===== src/rtl/seq_bin_to_bcd.sv =====
// seq_bin_to_bcd: multi-cycle double-dabble converter from an unsigned
// product magnitude to packed BCD, with a start/busy/done handshake.
module seq_bin_to_bcd #(
   parameter int BIN_W  = 15,
   parameter int DIGITS = 5
) (
   input  logic                  sys_clk,
   input  logic                  rst,
   input  logic                  start,
   input  logic [BIN_W-1:0]      bin,
   input  logic                  sign_in,
   output logic                  busy,
   output logic                  done,
   output logic [DIGITS*4-1:0]   bcd,
   output logic                  sign_out
);

   localparam int BCD_W = DIGITS * 4;
   localparam int CNT_W = $clog2(BIN_W + 1);

   typedef enum logic [1:0] {
      IDLE = 2'b01,
      CONV = 2'b10
   } state_t;

   state_t             state;
   logic [BIN_W-1:0]   sh;
   logic [BCD_W-1:0]   scr;
   logic [CNT_W-1:0]   cnt;
   logic               sign_l;

   logic [BCD_W-1:0]       adj;
   logic [BCD_W+BIN_W-1:0] cat;
   logic [BCD_W-1:0]       scr_nxt;
   logic [BIN_W-1:0]       sh_nxt;

   // Add-3 correction on pre-shift digits, then one left shift of the pair.
   always_comb begin
      adj = scr;
      for (int d = 0; d < DIGITS; d++) begin
         if (scr[d*4 +: 4] >= 4'd5)
            adj[d*4 +: 4] = scr[d*4 +: 4] + 4'd3;
      end
      cat = {adj, sh} << 1;
      {scr_nxt, sh_nxt} = cat;
   end

   // Control FSM with registered handshake and result outputs.
   always_ff @(posedge sys_clk or negedge rst) begin
      if (!rst) begin
         state    <= IDLE;
         sh       <= '0;
         scr      <= '0;
         cnt      <= '0;
         sign_l   <= 1'b0;
         busy     <= 1'b0;
         done     <= 1'b0;
         bcd      <= '0;
         sign_out <= 1'b0;
      end else begin
         done <= 1'b0;
         case (state)
            IDLE: begin
               if (start) begin
                  sh     <= bin;
                  scr    <= '0;
                  cnt    <= CNT_W'(BIN_W);
                  sign_l <= sign_in;
                  busy   <= 1'b1;
                  state  <= CONV;
               end
            end
            CONV: begin
               sh  <= sh_nxt;
               scr <= scr_nxt;
               cnt <= cnt - CNT_W'(1);
               if (cnt == CNT_W'(1)) begin
                  bcd      <= scr_nxt;
                  sign_out <= sign_l;
                  done     <= 1'b1;
                  busy     <= 1'b0;
                  state    <= IDLE;
               end
            end
            default: begin
               busy  <= 1'b0;
               cnt   <= '0;
               state <= IDLE;
            end
         endcase
      end
   end

endmodule


===== config.mk =====
export PLATFORM = ihp-sg13g2
export DESIGN_NAME = seq_bin_to_bcd
export DESIGN_NICKNAME = d
export VERILOG_FILES = /design/src/rtl/seq_bin_to_bcd.sv
export SDC_FILE = /design/constraint.sdc
export NUM_CORES = 1
export LEC_CHECK = 0
export ABC_AREA = 1
export BUFFER_PORTS_ARGS = -buffer_cell sg13g2_buf_4
export CORE_MARGIN = 25
export CORE_UTILIZATION = 51
export CTS_CLUSTER_DIAMETER = 80
export DETAILED_ROUTE_END_ITERATION = 16
export HOLD_SLACK_MARGIN = 0.08
export PLACE_DENSITY = 0.88
export SLEW_MARGIN = 30
export SYNTH_ARGS = -nofsm -noshare
export SYNTH_HDL_FRONTEND = slang
export SYNTH_SLANG_ARGS = --single-unit
export TNS_END_PERCENT = 30

===== constraint.sdc =====
create_clock -name sys_clk -period 1 [get_ports sys_clk]
set_input_delay 0.05 -clock sys_clk [delete_from_list [all_inputs] [get_ports sys_clk]]
set_output_delay 0.05 -clock sys_clk [all_outputs]
set_load 0.1 [all_outputs]

===== ihp-sg13g2_excerpts/config.mk =====
# From ihp-sg13g2/config.mk (excerpt)
# A value set with ?= is a default, which the design's own settings replace.
export DONT_USE_CELLS += \
sg13g2_lgcp_1 \
sg13g2_sighold \
sg13g2_slgcp_1 \
sg13g2_dfrbp_2
export MIN_ROUTING_LAYER    ?= Metal2
export MAX_ROUTING_LAYER    ?= Metal5

===== ihp-sg13g2_excerpts/tech.lef =====
# From ihp-sg13g2/lef/sg13g2_tech.lef (excerpt)
LAYER Metal2
  TYPE ROUTING ;
  DIRECTION VERTICAL ;
  PITCH 0.48 ;
  WIDTH 0.20 ;
END Metal2
LAYER Metal3
  TYPE ROUTING ;
  DIRECTION HORIZONTAL ;
  PITCH 0.42 ;
  WIDTH 0.20 ;
END Metal3
LAYER Metal4
  TYPE ROUTING ;
  DIRECTION VERTICAL ;
  PITCH 0.48 ;
  WIDTH 0.20 ;
END Metal4
LAYER Metal5
  TYPE ROUTING ;
  DIRECTION HORIZONTAL ;
  PITCH 0.42 ;
  WIDTH 0.20 ;
END Metal5
# From ihp-sg13g2/lef/sg13g2_stdcell.lef (excerpt)
SITE CoreSite
  CLASS CORE ;
  SIZE 0.48 BY 3.78 ;
END CoreSite

===== ihp-sg13g2_excerpts/setRC.tcl =====
# From ihp-sg13g2/setRC.tcl (excerpt)
# kohm/um and pF/um, for estimates until the routed wires are extracted.
set_layer_rc -layer Metal2 -resistance 2.53519E-03 -capacitance 1.69121E-04
set_layer_rc -layer Metal3 -resistance 1.54329E-03 -capacitance 1.82832E-04
set_layer_rc -layer Metal4 -resistance 6.31424E-04 -capacitance 1.66454E-04
set_layer_rc -layer Metal5 -resistance 6.84051E-04 -capacitance 8.57431E-05
set_wire_rc -signal -resistance 2.07259E-03 -capacitance 1.73072E-04
set_wire_rc -clock -resistance 2.48603E-03 -capacitance 1.44812E-04

===== ihp-sg13g2_excerpts/cells.lib =====
/* An excerpt, not the whole library; the values are those that the flow read. Cells: for some kinds
   of gate, the type with the most instances after synthesis of run 1. It also covers part of the
   worst setup path after synthesis of run 1. Delay tables are given for some arcs of that path, cut
   to the rows and columns near its slews and loads. Where several tables fit an arc's edges, the
   slowest sets its delay; tables that set no delay on this path are left out. Everything else is
   left out. */
/* ihp-sg13g2/lib/sg13g2_stdcell_typ_1p20V_25C.lib */
library (sg13g2_stdcell_typ_1p20V_25C) {
  delay_model : table_lookup;
  capacitive_load_unit (1,pf);
  leakage_power_unit : "1pW";
  time_unit : "1ns";
  voltage_unit : "1V";
  nom_temperature : 25;
  nom_voltage : 1.2;
  operating_conditions (sg13g2_stdcell_typ_1p20V_25C) {
    process : 1;
    temperature : 25;
    voltage : 1.2;
  }
  lu_table_template (TIMING_DELAY_7x7ds1) {
    variable_1 : input_net_transition;
    variable_2 : total_output_net_capacitance;
  }
  cell (sg13g2_buf_2) {
    area : 9.072;
    pin (X) {
      direction : "output";
      function : "A";
      timing () {
        related_pin : "A";
        timing_sense : positive_unate;
        timing_type : combinational;
        cell_rise (TIMING_DELAY_7x7ds1) {
          index_1 ("0.0186, 0.0966, 0.174");
          index_2 ("0.001, 0.0468");
          values ( \
            "0.0560683, 0.126202", \
            "0.0935084, 0.164723", \
            "0.117733, 0.190429" \
          );
        }
      }
    }
    pin (A) {
      direction : "input";
      capacitance : 0.00261926;
      rise_capacitance : 0.002663;
      fall_capacitance : 0.00257552;
    }
  }
  cell (sg13g2_buf_4) {
    area : 14.5152;
    pin (X) {
      direction : "output";
      function : "A";
      timing () {
        related_pin : "A";
        timing_sense : positive_unate;
        timing_type : combinational;
        cell_rise (TIMING_DELAY_7x7ds1) {
          index_1 ("0.0186, 0.0966, 0.174");
          index_2 ("0.001, 0.0936, 0.156");
          values ( \
            "0.0708627, 0.146472, 0.190494", \
            "0.112562, 0.189354, 0.233147", \
            "0.142069, 0.221334, 0.264958" \
          );
        }
      }
    }
    pin (A) {
      direction : "input";
      capacitance : 0.00370215;
      rise_capacitance : 0.0038592;
      fall_capacitance : 0.00354511;
    }
  }
  cell (sg13g2_dfrbpq_1) {
    area : 48.9888;
    cell_leakage_power : 510.516;
    pin (Q) {
      direction : "output";
      function : "IQ";
      timing () {
        related_pin : "CLK";
        timing_sense : non_unate;
        timing_type : rising_edge;
        cell_rise (TIMING_DELAY_7x7ds1) {
          index_1 ("0.0186, 0.0966, 0.174");
          index_2 ("0.108, 0.18, 0.3");
          values ( \
            "0.456284, 0.655461, 0.98727", \
            "0.494267, 0.693571, 1.02603", \
            "0.519756, 0.718981, 1.05283" \
          );
        }
      }
    }
    pin (CLK) {
      direction : "input";
      capacitance : 0.00276968;
      rise_capacitance : 0.00296935;
      fall_capacitance : 0.00253673;
    }
    pin (D) {
      direction : "input";
      capacitance : 0.00141962;
      rise_capacitance : 0.00140953;
      fall_capacitance : 0.00142972;
    }
    pin (RESET_B) {
      direction : "input";
      capacitance : 0.00508666;
      rise_capacitance : 0.00509659;
      fall_capacitance : 0.00507838;
    }
    ff (IQ,IQN) {
      clear : "RESET_B'";
      clocked_on : "CLK";
      next_state : "D";
    }
  }
  cell (sg13g2_inv_1) {
    area : 5.4432;
    cell_leakage_power : 63.0032;
    pin (Y) {
      direction : "output";
      function : "!(A)";
    }
    pin (A) {
      direction : "input";
      capacitance : 0.00286745;
      rise_capacitance : 0.0029192;
      fall_capacitance : 0.00281571;
    }
  }
  cell (sg13g2_mux2_1) {
    area : 18.144;
    pin (X) {
      direction : "output";
      function : "(!S*A0)+(S*A1)";
      timing () {
        related_pin : "S";
        timing_sense : negative_unate;
        timing_type : combinational;
        when : "(A0 * !A1)";
        cell_fall (TIMING_DELAY_7x7ds1) {
          index_1 ("0.0186, 0.0966");
          index_2 ("0.001, 0.0234");
          values ( \
            "0.138607, 0.204684", \
            "0.171992, 0.237997" \
          );
        }
      }
    }
    pin (A0) {
      direction : "input";
      capacitance : 0.00278055;
      rise_capacitance : 0.00282301;
      fall_capacitance : 0.00273808;
    }
    pin (A1) {
      direction : "input";
      capacitance : 0.00288461;
      rise_capacitance : 0.0029269;
      fall_capacitance : 0.00284232;
    }
    pin (S) {
      direction : "input";
      capacitance : 0.00505031;
      rise_capacitance : 0.00509659;
      fall_capacitance : 0.00500403;
    }
  }
  cell (sg13g2_nand2_1) {
    area : 7.2576;
    cell_leakage_power : 81.2456;
    pin (Y) {
      direction : "output";
      function : "!(A*B)";
      timing () {
        related_pin : "B";
        timing_sense : negative_unate;
        timing_type : combinational;
        cell_fall (TIMING_DELAY_7x7ds1) {
          index_1 ("0.3294, 0.6408");
          index_2 ("0.001, 0.0234");
          values ( \
            "0.0923331, 0.247586", \
            "0.116725, 0.327295" \
          );
        }
      }
    }
    pin (A) {
      direction : "input";
      capacitance : 0.00288593;
      rise_capacitance : 0.00292764;
      fall_capacitance : 0.00284422;
    }
    pin (B) {
      direction : "input";
      capacitance : 0.00297812;
      rise_capacitance : 0.00309603;
      fall_capacitance : 0.0028602;
    }
  }
  cell (sg13g2_nor2_1) {
    area : 7.2576;
    pin (Y) {
      direction : "output";
      function : "!(A+B)";
      timing () {
        related_pin : "A";
        timing_sense : negative_unate;
        timing_type : combinational;
        cell_rise (TIMING_DELAY_7x7ds1) {
          index_1 ("0.0966, 0.174");
          index_2 ("0.001, 0.0234");
          values ( \
            "0.0656106, 0.20404", \
            "0.078468, 0.231196" \
          );
        }
      }
    }
    pin (A) {
      direction : "input";
      capacitance : 0.00304068;
      rise_capacitance : 0.00301218;
      fall_capacitance : 0.00306918;
    }
    pin (B) {
      direction : "input";
      capacitance : 0.00291906;
      rise_capacitance : 0.00299277;
      fall_capacitance : 0.00284534;
    }
  }
  cell (sg13g2_o21ai_1) {
    area : 9.072;
    cell_leakage_power : 126.64;
    pin (Y) {
      direction : "output";
      function : "!((A1+A2)*B1)";
    }
    pin (A1) {
      direction : "input";
      capacitance : 0.00337155;
      rise_capacitance : 0.00346418;
      fall_capacitance : 0.00327892;
    }
    pin (A2) {
      direction : "input";
      capacitance : 0.0033406;
      rise_capacitance : 0.00352754;
      fall_capacitance : 0.00315366;
    }
    pin (B1) {
      direction : "input";
      capacitance : 0.00320963;
      rise_capacitance : 0.00329962;
      fall_capacitance : 0.00311964;
    }
  }
}

# Cells and area after synthesis of run 1, for the excerpt's cell types
# synth_cells_by_type
cell_type	n	total_area_um2
nand2_1	85	616.9
dfrbpq_1	64	3135.3
inv_1	40	217.7
o21ai_1	30	272.2
mux2_1	11	199.6
buf_4	3	43.5
buf_2	3	27.2
nor2_1	3	21.8
other types (10)	69	749.3
total	308	5283.5

# Worst setup path after synthesis of run 1, arc by arc
# OpenSTA, ideal clock, no wires.
# synth_launch
path_kind	reg2reg
launch_clock_arrival_ns	0.0000
# synth_arcs
cell_type	arc	edges	input_transition_ns	fanout	load_pF	cell_delay_ns
dfrbpq_1	CLK->Q	rise->rise	0.0000	3	0.1088	0.4496
nand2_1	B->Y	rise->fall	0.4457	5	0.0178	0.2333
nor2_1	A->Y	fall->rise	0.1662	1	0.0027	0.0884
buf_2	A->X	rise->rise	0.0580	9	0.0400	0.1352
buf_4	A->X	rise->rise	0.0914	10	0.0390	0.1412
mux2_1	S->X	rise->fall	0.0573	1	0.0014	0.1564
# synth_path_end
arrival_time_ns	1.2041
required_time_ns	0.8740
slack_ns	-0.3301

==> flow_metrics.py, run 1 <==
metrics = {
    "die": {
        "rows": 26,
        "core_area_um2": 9950,
        "die_area_um2": 23000,
        "nWellTaps": 0,
        "die_w_um": 152,
        "start_util_pct": 53.1,
        "ios": 42,
        "die_h_um": 152,
    },
    "synth": {
        "ys_ff_latch": 64,
        "synth_area_leader_cell": "dfrbpq_1",
        "yosysTopAreaCellShare_pct": 59.3,
        "synthesis.nets": 327,
        "syn-mean-instance-area_um2": 17.2,
        "synthTopCellsByArea": "dfrbpq_1 (59%), nand2_1 (12%), o21ai_1 (5.2%), inv_1 (4.1%), a221oi_1 (3.8%)",
        "synth_area_um2": 5280,
        "yosysSeqAreaShare_pct": 59.3,
        "synthCells": 308,
        "yosysUniqueCellTypes": 18,
        "yosysWarnings": 1,
    },
    "clock_network": {
        "cts_max_level": 4,
        "root_buffer": "buf_4",
        "numCtsBuffers": 17,
        "cts_tree": "done",
        "clockBufferDepth": 2,
        "cts.clk_slew.worst_paths_ps": 30,
        "clk_latency_ps": 330,
        "clock-sinks": 64,
    },
    "power_and_ir_drop": {
        "worst_ir_drop_vdd_mv": 13.0,
        "powerDensity_nw_per_um2": 1250,
        "power_leakage_nw": 246,
        "finalPower_w": 0.00873,
    },
    "critical_path": {
        "worst-path-buf-inv": 2,
        "timing.rr.start": "cnt[2]$_DFFE_PN0P_",
        "crit_path_cell_trace": "nor2_1 -> nand3_1 -> nor2_2 -> buf_4 -> buf_8 -> mux2_1",
        "crit_path_end_kind": "register",
        "crit_type": "reg2reg",
        "crit_fanout": 8,
        "worstPathArrival_ps": 1160,
        "cpLargestDelayFamily": "simple AND/OR/NAND/NOR gates",
        "cpPeakStageDelay_ps": 200,
        "worst_ep_required_time_ps": 1210,
        "startpoint_type": "register",
        "startpoint": "cnt[2]$_DFFE_PN0P_",
        "cpMaxStageDelayCell": "dfrbpq_1",
    },
    "global_route": {
        "grt_max_degree": 17,
        "grt_pass1_wl_mm": 15.9,
        "gr-total-overflow": 0,
        "grtUsageTotal_pct": 6.13,
        "antenna_found_initial": 0,
        "grt_pass1_vias": 2449,
    },
    "hold_path": {
        "hold_start": "bin[0]",
        "min_path_type": "in2reg",
    },
    "place": {
        "io_buffer_count": 41,
        "gp_congestion": 0.502,
        "placed_cells": 374,
        "dp_hpwl_mm": 7.38,
        "dpl_cell_area_um2": 6120,
    },
    "sta": {
        "slew_headroom_pct": 90.8,
        "period_needed_ps": 951,
        "skew_ps": 6.40,
        "timing.fmax_ghz": 1.05,
        "period_share_pct": 95.1,
        "drv_slew": 0,
        "finalSetupViolations": 0,
        "worst_pin_slew_ps": 231,
        "hold_viol": 0,
        "fanout_violations": 1,
        "rsz0062_at_grt": "true",
    },
    "layout": {
        "layout.cells.non_filler": 428,
        "drive_gt1_share_pct": 21.0,
        "diodes": 0,
        "nFillCells": 426,
        "final_util_pct": 70.2,
        "fin_area_um2": 6990,
        "synthToLayoutAreaGrowth_pct": 32.3,
        "finalNetCount": 434,
    },
    "status": {
        "violations": "fanout limit",
        "status": "finished, violations left",
    },
    "detailed_routing": {
        "vias": 2383,
        "drt_pass1_iterations": 4,
        "drt-vias-per-instance": 5.57,
        "wirelength_mm": 9.86,
        "ant_nets": 0,
        "drc_errors": 0,
        "wl_per_cell_um": 23.0,
        "dr.first_iter.drc_count": 195,
    },
    "flow_run": {
        "drv_cap": 0,
    },
}
==> metrics by stage <==
step | TNS, ps | hold WS, ps | setup WS (ps)
floorplan | -853 | 147 | -52.1
global placement | 0 | 229 | 54.2
detailed placement | -32.8 | 241 | -10.1
CTS | 0 | 267 | 15.0
global route | -179 | 271 | -24.3
finish | 0 | 281 | 48.9
==> timing repair <==
action                     4_1_cts  5_1_grt
setup endpoints to repair        7       33
pin swaps                        0        1
setup buffers                    3        1
gates resized for setup          3       10
hold endpoints to repair        37        0
hold buffers                    18        0
==> Yosys cell counts, drive strengths merged <==
library cell	count
a21oi	11
a221oi	14
buf	12
dfrbpq	64
inv	41
mux2	11
nand2	87
nand3	7
nor2	4
nor2b	2
nor3	15
o21ai	30
xnor2	10
==> worst reg2reg max path, stage delays in order (launching register included) <==
cell      delay (ps)
dfrbpq_1         200
nor2_1            70
nand3_1          120
nor2_2            80
buf_4            120
buf_8             90
mux2_1           150
==> cells by family (layout without fill, tap and decap cells) <==
family / count (synthesis) / after routing / synth area share (%)
flops: 64 / 64 / 59.3
buf+inv: 53 / 173 / 6.42
compound gates: 55 / 55 / 10.9
xor+xnor: 10 / 10 / 2.75
mux: 11 / 11 / 3.78
simple gates: 115 / 115 / 16.8
==> final timing paths <==
kind,endpoint,slack [ps],cells past startpoint
worst max-delay path,bcd[12]$_DFFE_PN0P_,50,6
worst min-delay path,sh[0]$_DFFE_PN0P_,280,4
worst max register to register,bcd[12]$_DFFE_PN0P_,50,6
worst min register to register,bcd[10]$_DFFE_PN0P_,300,2
max in group asynchronous,scr[8]$_DFFE_PN0P_,310,4
min in group asynchronous,scr[5]$_DFFE_PN0P_,290,2
==> routing by layer <==
metal / vias up / wire length, um / track usage, %
Metal5: - / 0 / 0
Metal2: 1018 / 5360 / 16.2
Metal4: 0 / 554 / 0.270
Metal3: 78 / 3950 / 8.89
Metal1: 1287 / - / -
==> registers in the layout, indices dropped and copies added, names as in the netlist <==
signal	count
bcd	20
scr	20
sh	15
cnt	4
busy	1
done	1
sign_l	1
sign_out	1
state	1
==> final cells by class <==
cell class	instances	area, um2	area share (%)
inverter	41	230	3.30
multi-input combinational	191	1830	26.2
timing repair buffer	100	1290	18.4
sequential	64	3140	44.9
clock buffer	32	501	7.17
==> where the power goes <==
group	switching, W	internal, W	total (W)
clock	0.000726	0.00137	0.00210
sequential	0.000185	0.00430	0.00448
combinational	0.00142	0.000728	0.00215
==> cell usage in the layout, fill, tap and decap left out, drive strengths merged <==
cell / instances
o21ai: 30
nand3: 7
xnor2: 10
buf: 114
inv: 41
a21oi: 11
mux2: 11
nor3: 15
dlygate4sd3: 18
nand2: 87
dfrbpq: 64
a221oi: 14
nor2: 4
nor2b: 2
Power figures use the tool's default switching activity.
==> run 2: changes to the inputs <==
--- a/config.mk
+++ b/config.mk
@@ -5,14 +5,14 @@
 export SDC_FILE = /design/constraint.sdc
 export NUM_CORES = 1
 export LEC_CHECK = 0
-export ABC_AREA = 1
 export BUFFER_PORTS_ARGS = -buffer_cell sg13g2_buf_4
 export CORE_MARGIN = 25
-export CORE_UTILIZATION = 51
+export CORE_UTILIZATION = 52
 export CTS_CLUSTER_DIAMETER = 80
 export DETAILED_ROUTE_END_ITERATION = 16
 export HOLD_SLACK_MARGIN = 0.08
-export PLACE_DENSITY = 0.88
+export PLACE_DENSITY = 0.89
+export SKIP_LAST_GASP = 1
 export SLEW_MARGIN = 30
 export SYNTH_ARGS = -nofsm -noshare
 export SYNTH_HDL_FRONTEND = slang
==> run 2 against run 1 <==
Effect of this change:
- the run still ends with fanout limit unresolved
- worst hold slack got worse by 10 ps
- total power increased by 13%
- die area increased by 1.7%
- critical endpoint is now scr[1]$_DFFE_PN0P_
- largest cell class unchanged
- highest routed layer unchanged
==> flow_metrics.py, run 2 <==
metrics = {
    "die": {
        "core_area_um2": 10000,
        "start_util_pct": 55.0,
        "nWellTaps": 0,
        "die_w_um": 153,
        "rows": 26,
        "die_h_um": 153,
        "ios": 42,
        "die_area_um2": 23400,
    },
    "detailed_routing": {
        "vias": 2649,
        "drt-vias-per-instance": 6.22,
        "dr.first_iter.drc_count": 212,
        "drc_errors": 0,
        "wirelength_mm": 11.0,
        "ant_nets": 0,
        "drt_pass1_iterations": 4,
        "wl_per_cell_um": 25.8,
    },
    "sta": {
        "setup_ws_ps": 41.2,
        "fanout_violations": 1,
        "timing.fmax_ghz": 1.04,
        "period_needed_ps": 959,
        "hold_viol": 0,
        "worst_pin_slew_ps": 201,
        "slew_headroom_pct": 92.0,
        "rsz0062_at_grt": "true",
        "skew_ps": 4.99,
        "drv_slew": 0,
        "period_share_pct": 95.9,
        "finalSetupViolations": 0,
    },
    "clock_network": {
        "clockBufferDepth": 2,
        "cts.clk_slew.worst_paths_ps": 30,
        "root_buffer": "buf_4",
        "cts_tree": "done",
        "clk_latency_ps": 340,
        "clock-sinks": 64,
        "cts_max_level": 4,
        "numCtsBuffers": 17,
    },
    "synth": {
        "yosysUniqueCellTypes": 24,
        "synth_flop_cell": "dfrbpq_1",
        "synth_area_um2": 5520,
        "synthCells": 303,
        "synth.most_common_cell": "dfrbpq_1",
        "yosysTopAreaCellShare_pct": 56.8,
        "synthTopCellsByArea": "dfrbpq_1 (57%), o21ai_1 (10%), mux2_1 (10%), nand2_1 (4.9%), nor2_1 (2.9%)",
        "ys_top_cells_by_count": "dfrbpq_1 (64), o21ai_1 (63), nand2_1 (37)",
        "ys_ff_latch": 64,
        "syn-mean-instance-area_um2": 18.2,
        "synth_area_leader_cell": "dfrbpq_1",
        "yosysWarnings": 1,
        "yosysSeqAreaShare_pct": 56.8,
        "synthesis.nets": 322,
    },
    "layout": {
        "diodes": 0,
        "final_cell_mix": "o21ai_1 (63), dfrbpq_1 (62), buf_4 (47)",
        "layout_commonest_cell": "o21ai_1",
        "drive_gt1_share_pct": 19.0,
        "top_regs": "bcd x20, scr x20, sh x15",
        "synthToLayoutAreaGrowth_pct": 29.6,
        "finalNetCount": 432,
        "fin_area_um2": 7160,
    },
    "critical_path": {
        "crit_fanout": 8,
        "crit_path_end_kind": "register",
        "crit_type": "reg2reg",
        "timing.rr.start": "state[0]$_DFFE_PN1P_",
        "worstPathArrival_ps": 1170,
        "worst_ep_required_time_ps": 1210,
        "reg2reg_to": "scr[1]$_DFFE_PN0P_",
        "rrSetupSlack_ps": 40,
        "r2r_cells": 6,
        "startpoint_type": "register",
    },
    "global_route": {
        "gr-total-overflow": 0,
        "grtUsageTotal_pct": 6.66,
        "grt_max_degree": 17,
        "antenna_found_initial": 0,
        "grt_pass1_vias": 2546,
        "grt_pass1_wl_mm": 17.6,
    },
    "place": {
        "dpl_cell_area_um2": 6320,
        "io_buffer_count": 41,
        "dp_hpwl_mm": 7.83,
        "place_worst_setup_slack_ps": 22.0,
        "gp_congestion": 0.505,
    },
    "status": {
        "violations": "fanout limit",
        "status": "finished, violations left",
    },
    "power_and_ir_drop": {
        "powerDensity_nw_per_um2": 1380,
        "power_leakage_nw": 247,
        "worst_ir_drop_vdd_mv": 12.2,
    },
    "flow_run": {
        "drv_cap": 0,
    },
    "hold_path": {
        "min_path_type": "in2async",
    },
}
## run 2: routing by layer
metal	share of wire, %	routed length (um)	GRT usage (%)
Metal2	58	6350	19.2
Metal3	37	4030	8.52
Metal4	5.6	615	0.250
Metal5	0	0	0
## run 2: timing repair
action / 4_1_cts / 5_1_grt
setup buffers: 0 / 3
endpoints found under the setup margin: 0 / 20
hold endpoints to repair: 30 / 0
hold buffers: 18 / 0
resized for setup: 0 / 7
## run 2: worst max-delay path: stages, from the launching register on
cell and delay (ps):
dfrbpq_1 200, nor2_2 90, a21oi_1 110, buf_8 110
buf_1 110, o21ai_1 130, o21ai_1 70
## run 2: kinds of logic (layout without fill, tap and decap cells)
kind of cell	Yosys count	count (layout)	share of synthesized area, %
buffers and inverters	26	149	4.24
xor gates and xnor gates	6	6	1.58
AOI/OAI and AO/OA	82	82	13.6
muxes	31	31	10.2
and+or+nand+nor	94	94	13.7
DFF	64	64	56.8
## run 2: worst max path at each step
stage,depth (start not counted),endpoint,start
final,6,scr[1]$_DFFE_PN0P_,state[0]$_DFFE_PN1P_
after global placement,5,bcd[14]$_DFFE_PN0P_,cnt[1]$_DFFE_PN0P_
after CTS,6,bcd[13]$_DFFE_PN0P_,cnt[1]$_DFFE_PN0P_
after global routing,5,bcd[19]$_DFFE_PN0P_,cnt[2]$_DFFE_PN0P_
after detailed placement,6,bcd[13]$_DFFE_PN0P_,cnt[1]$_DFFE_PN0P_
after floorplan,6,bcd[12]$_DFFE_PN0P_,busy$_DFFE_PN0P_
## run 2: final cells by class
class,count,area (um2)
Inverter,12,65.3
Sequential cell,64,3140
Multi-Input combinational cell,213,2150
Timing Repair Buffer,105,1300
Fill cell,410,2890
Clock buffer,32,501
## run 2: power breakdown
group | switching [W] | internal, W
clock | 0.000777 | 0.00137
combinational | 0.00178 | 0.00116
sequential | 0.000318 | 0.00446
total | 0.00288 | 0.00700
## run 2: per-stage QoR
| stage | total power [W] | hold WS (ps) | utilization [%] | setup TNS (ps) | cells |
|---|---|---|---|---|---|
| after floorplan | 0.00682 | 147 | - | -1940 | 303 |
| after global placement | 0.00751 | 223 | 62.9 | 0 | 373 |
| after detailed placement | 0.00763 | 233 | 62.9 | 0 | 373 |
| after CTS | 0.00980 | 260 | 70.8 | 0 | 423 |
| after global routing | 0.0103 | 254 | 71.2 | -36.5 | 426 |
| final | 0.00988 | 271 | 71.2 | 0 | 426 |
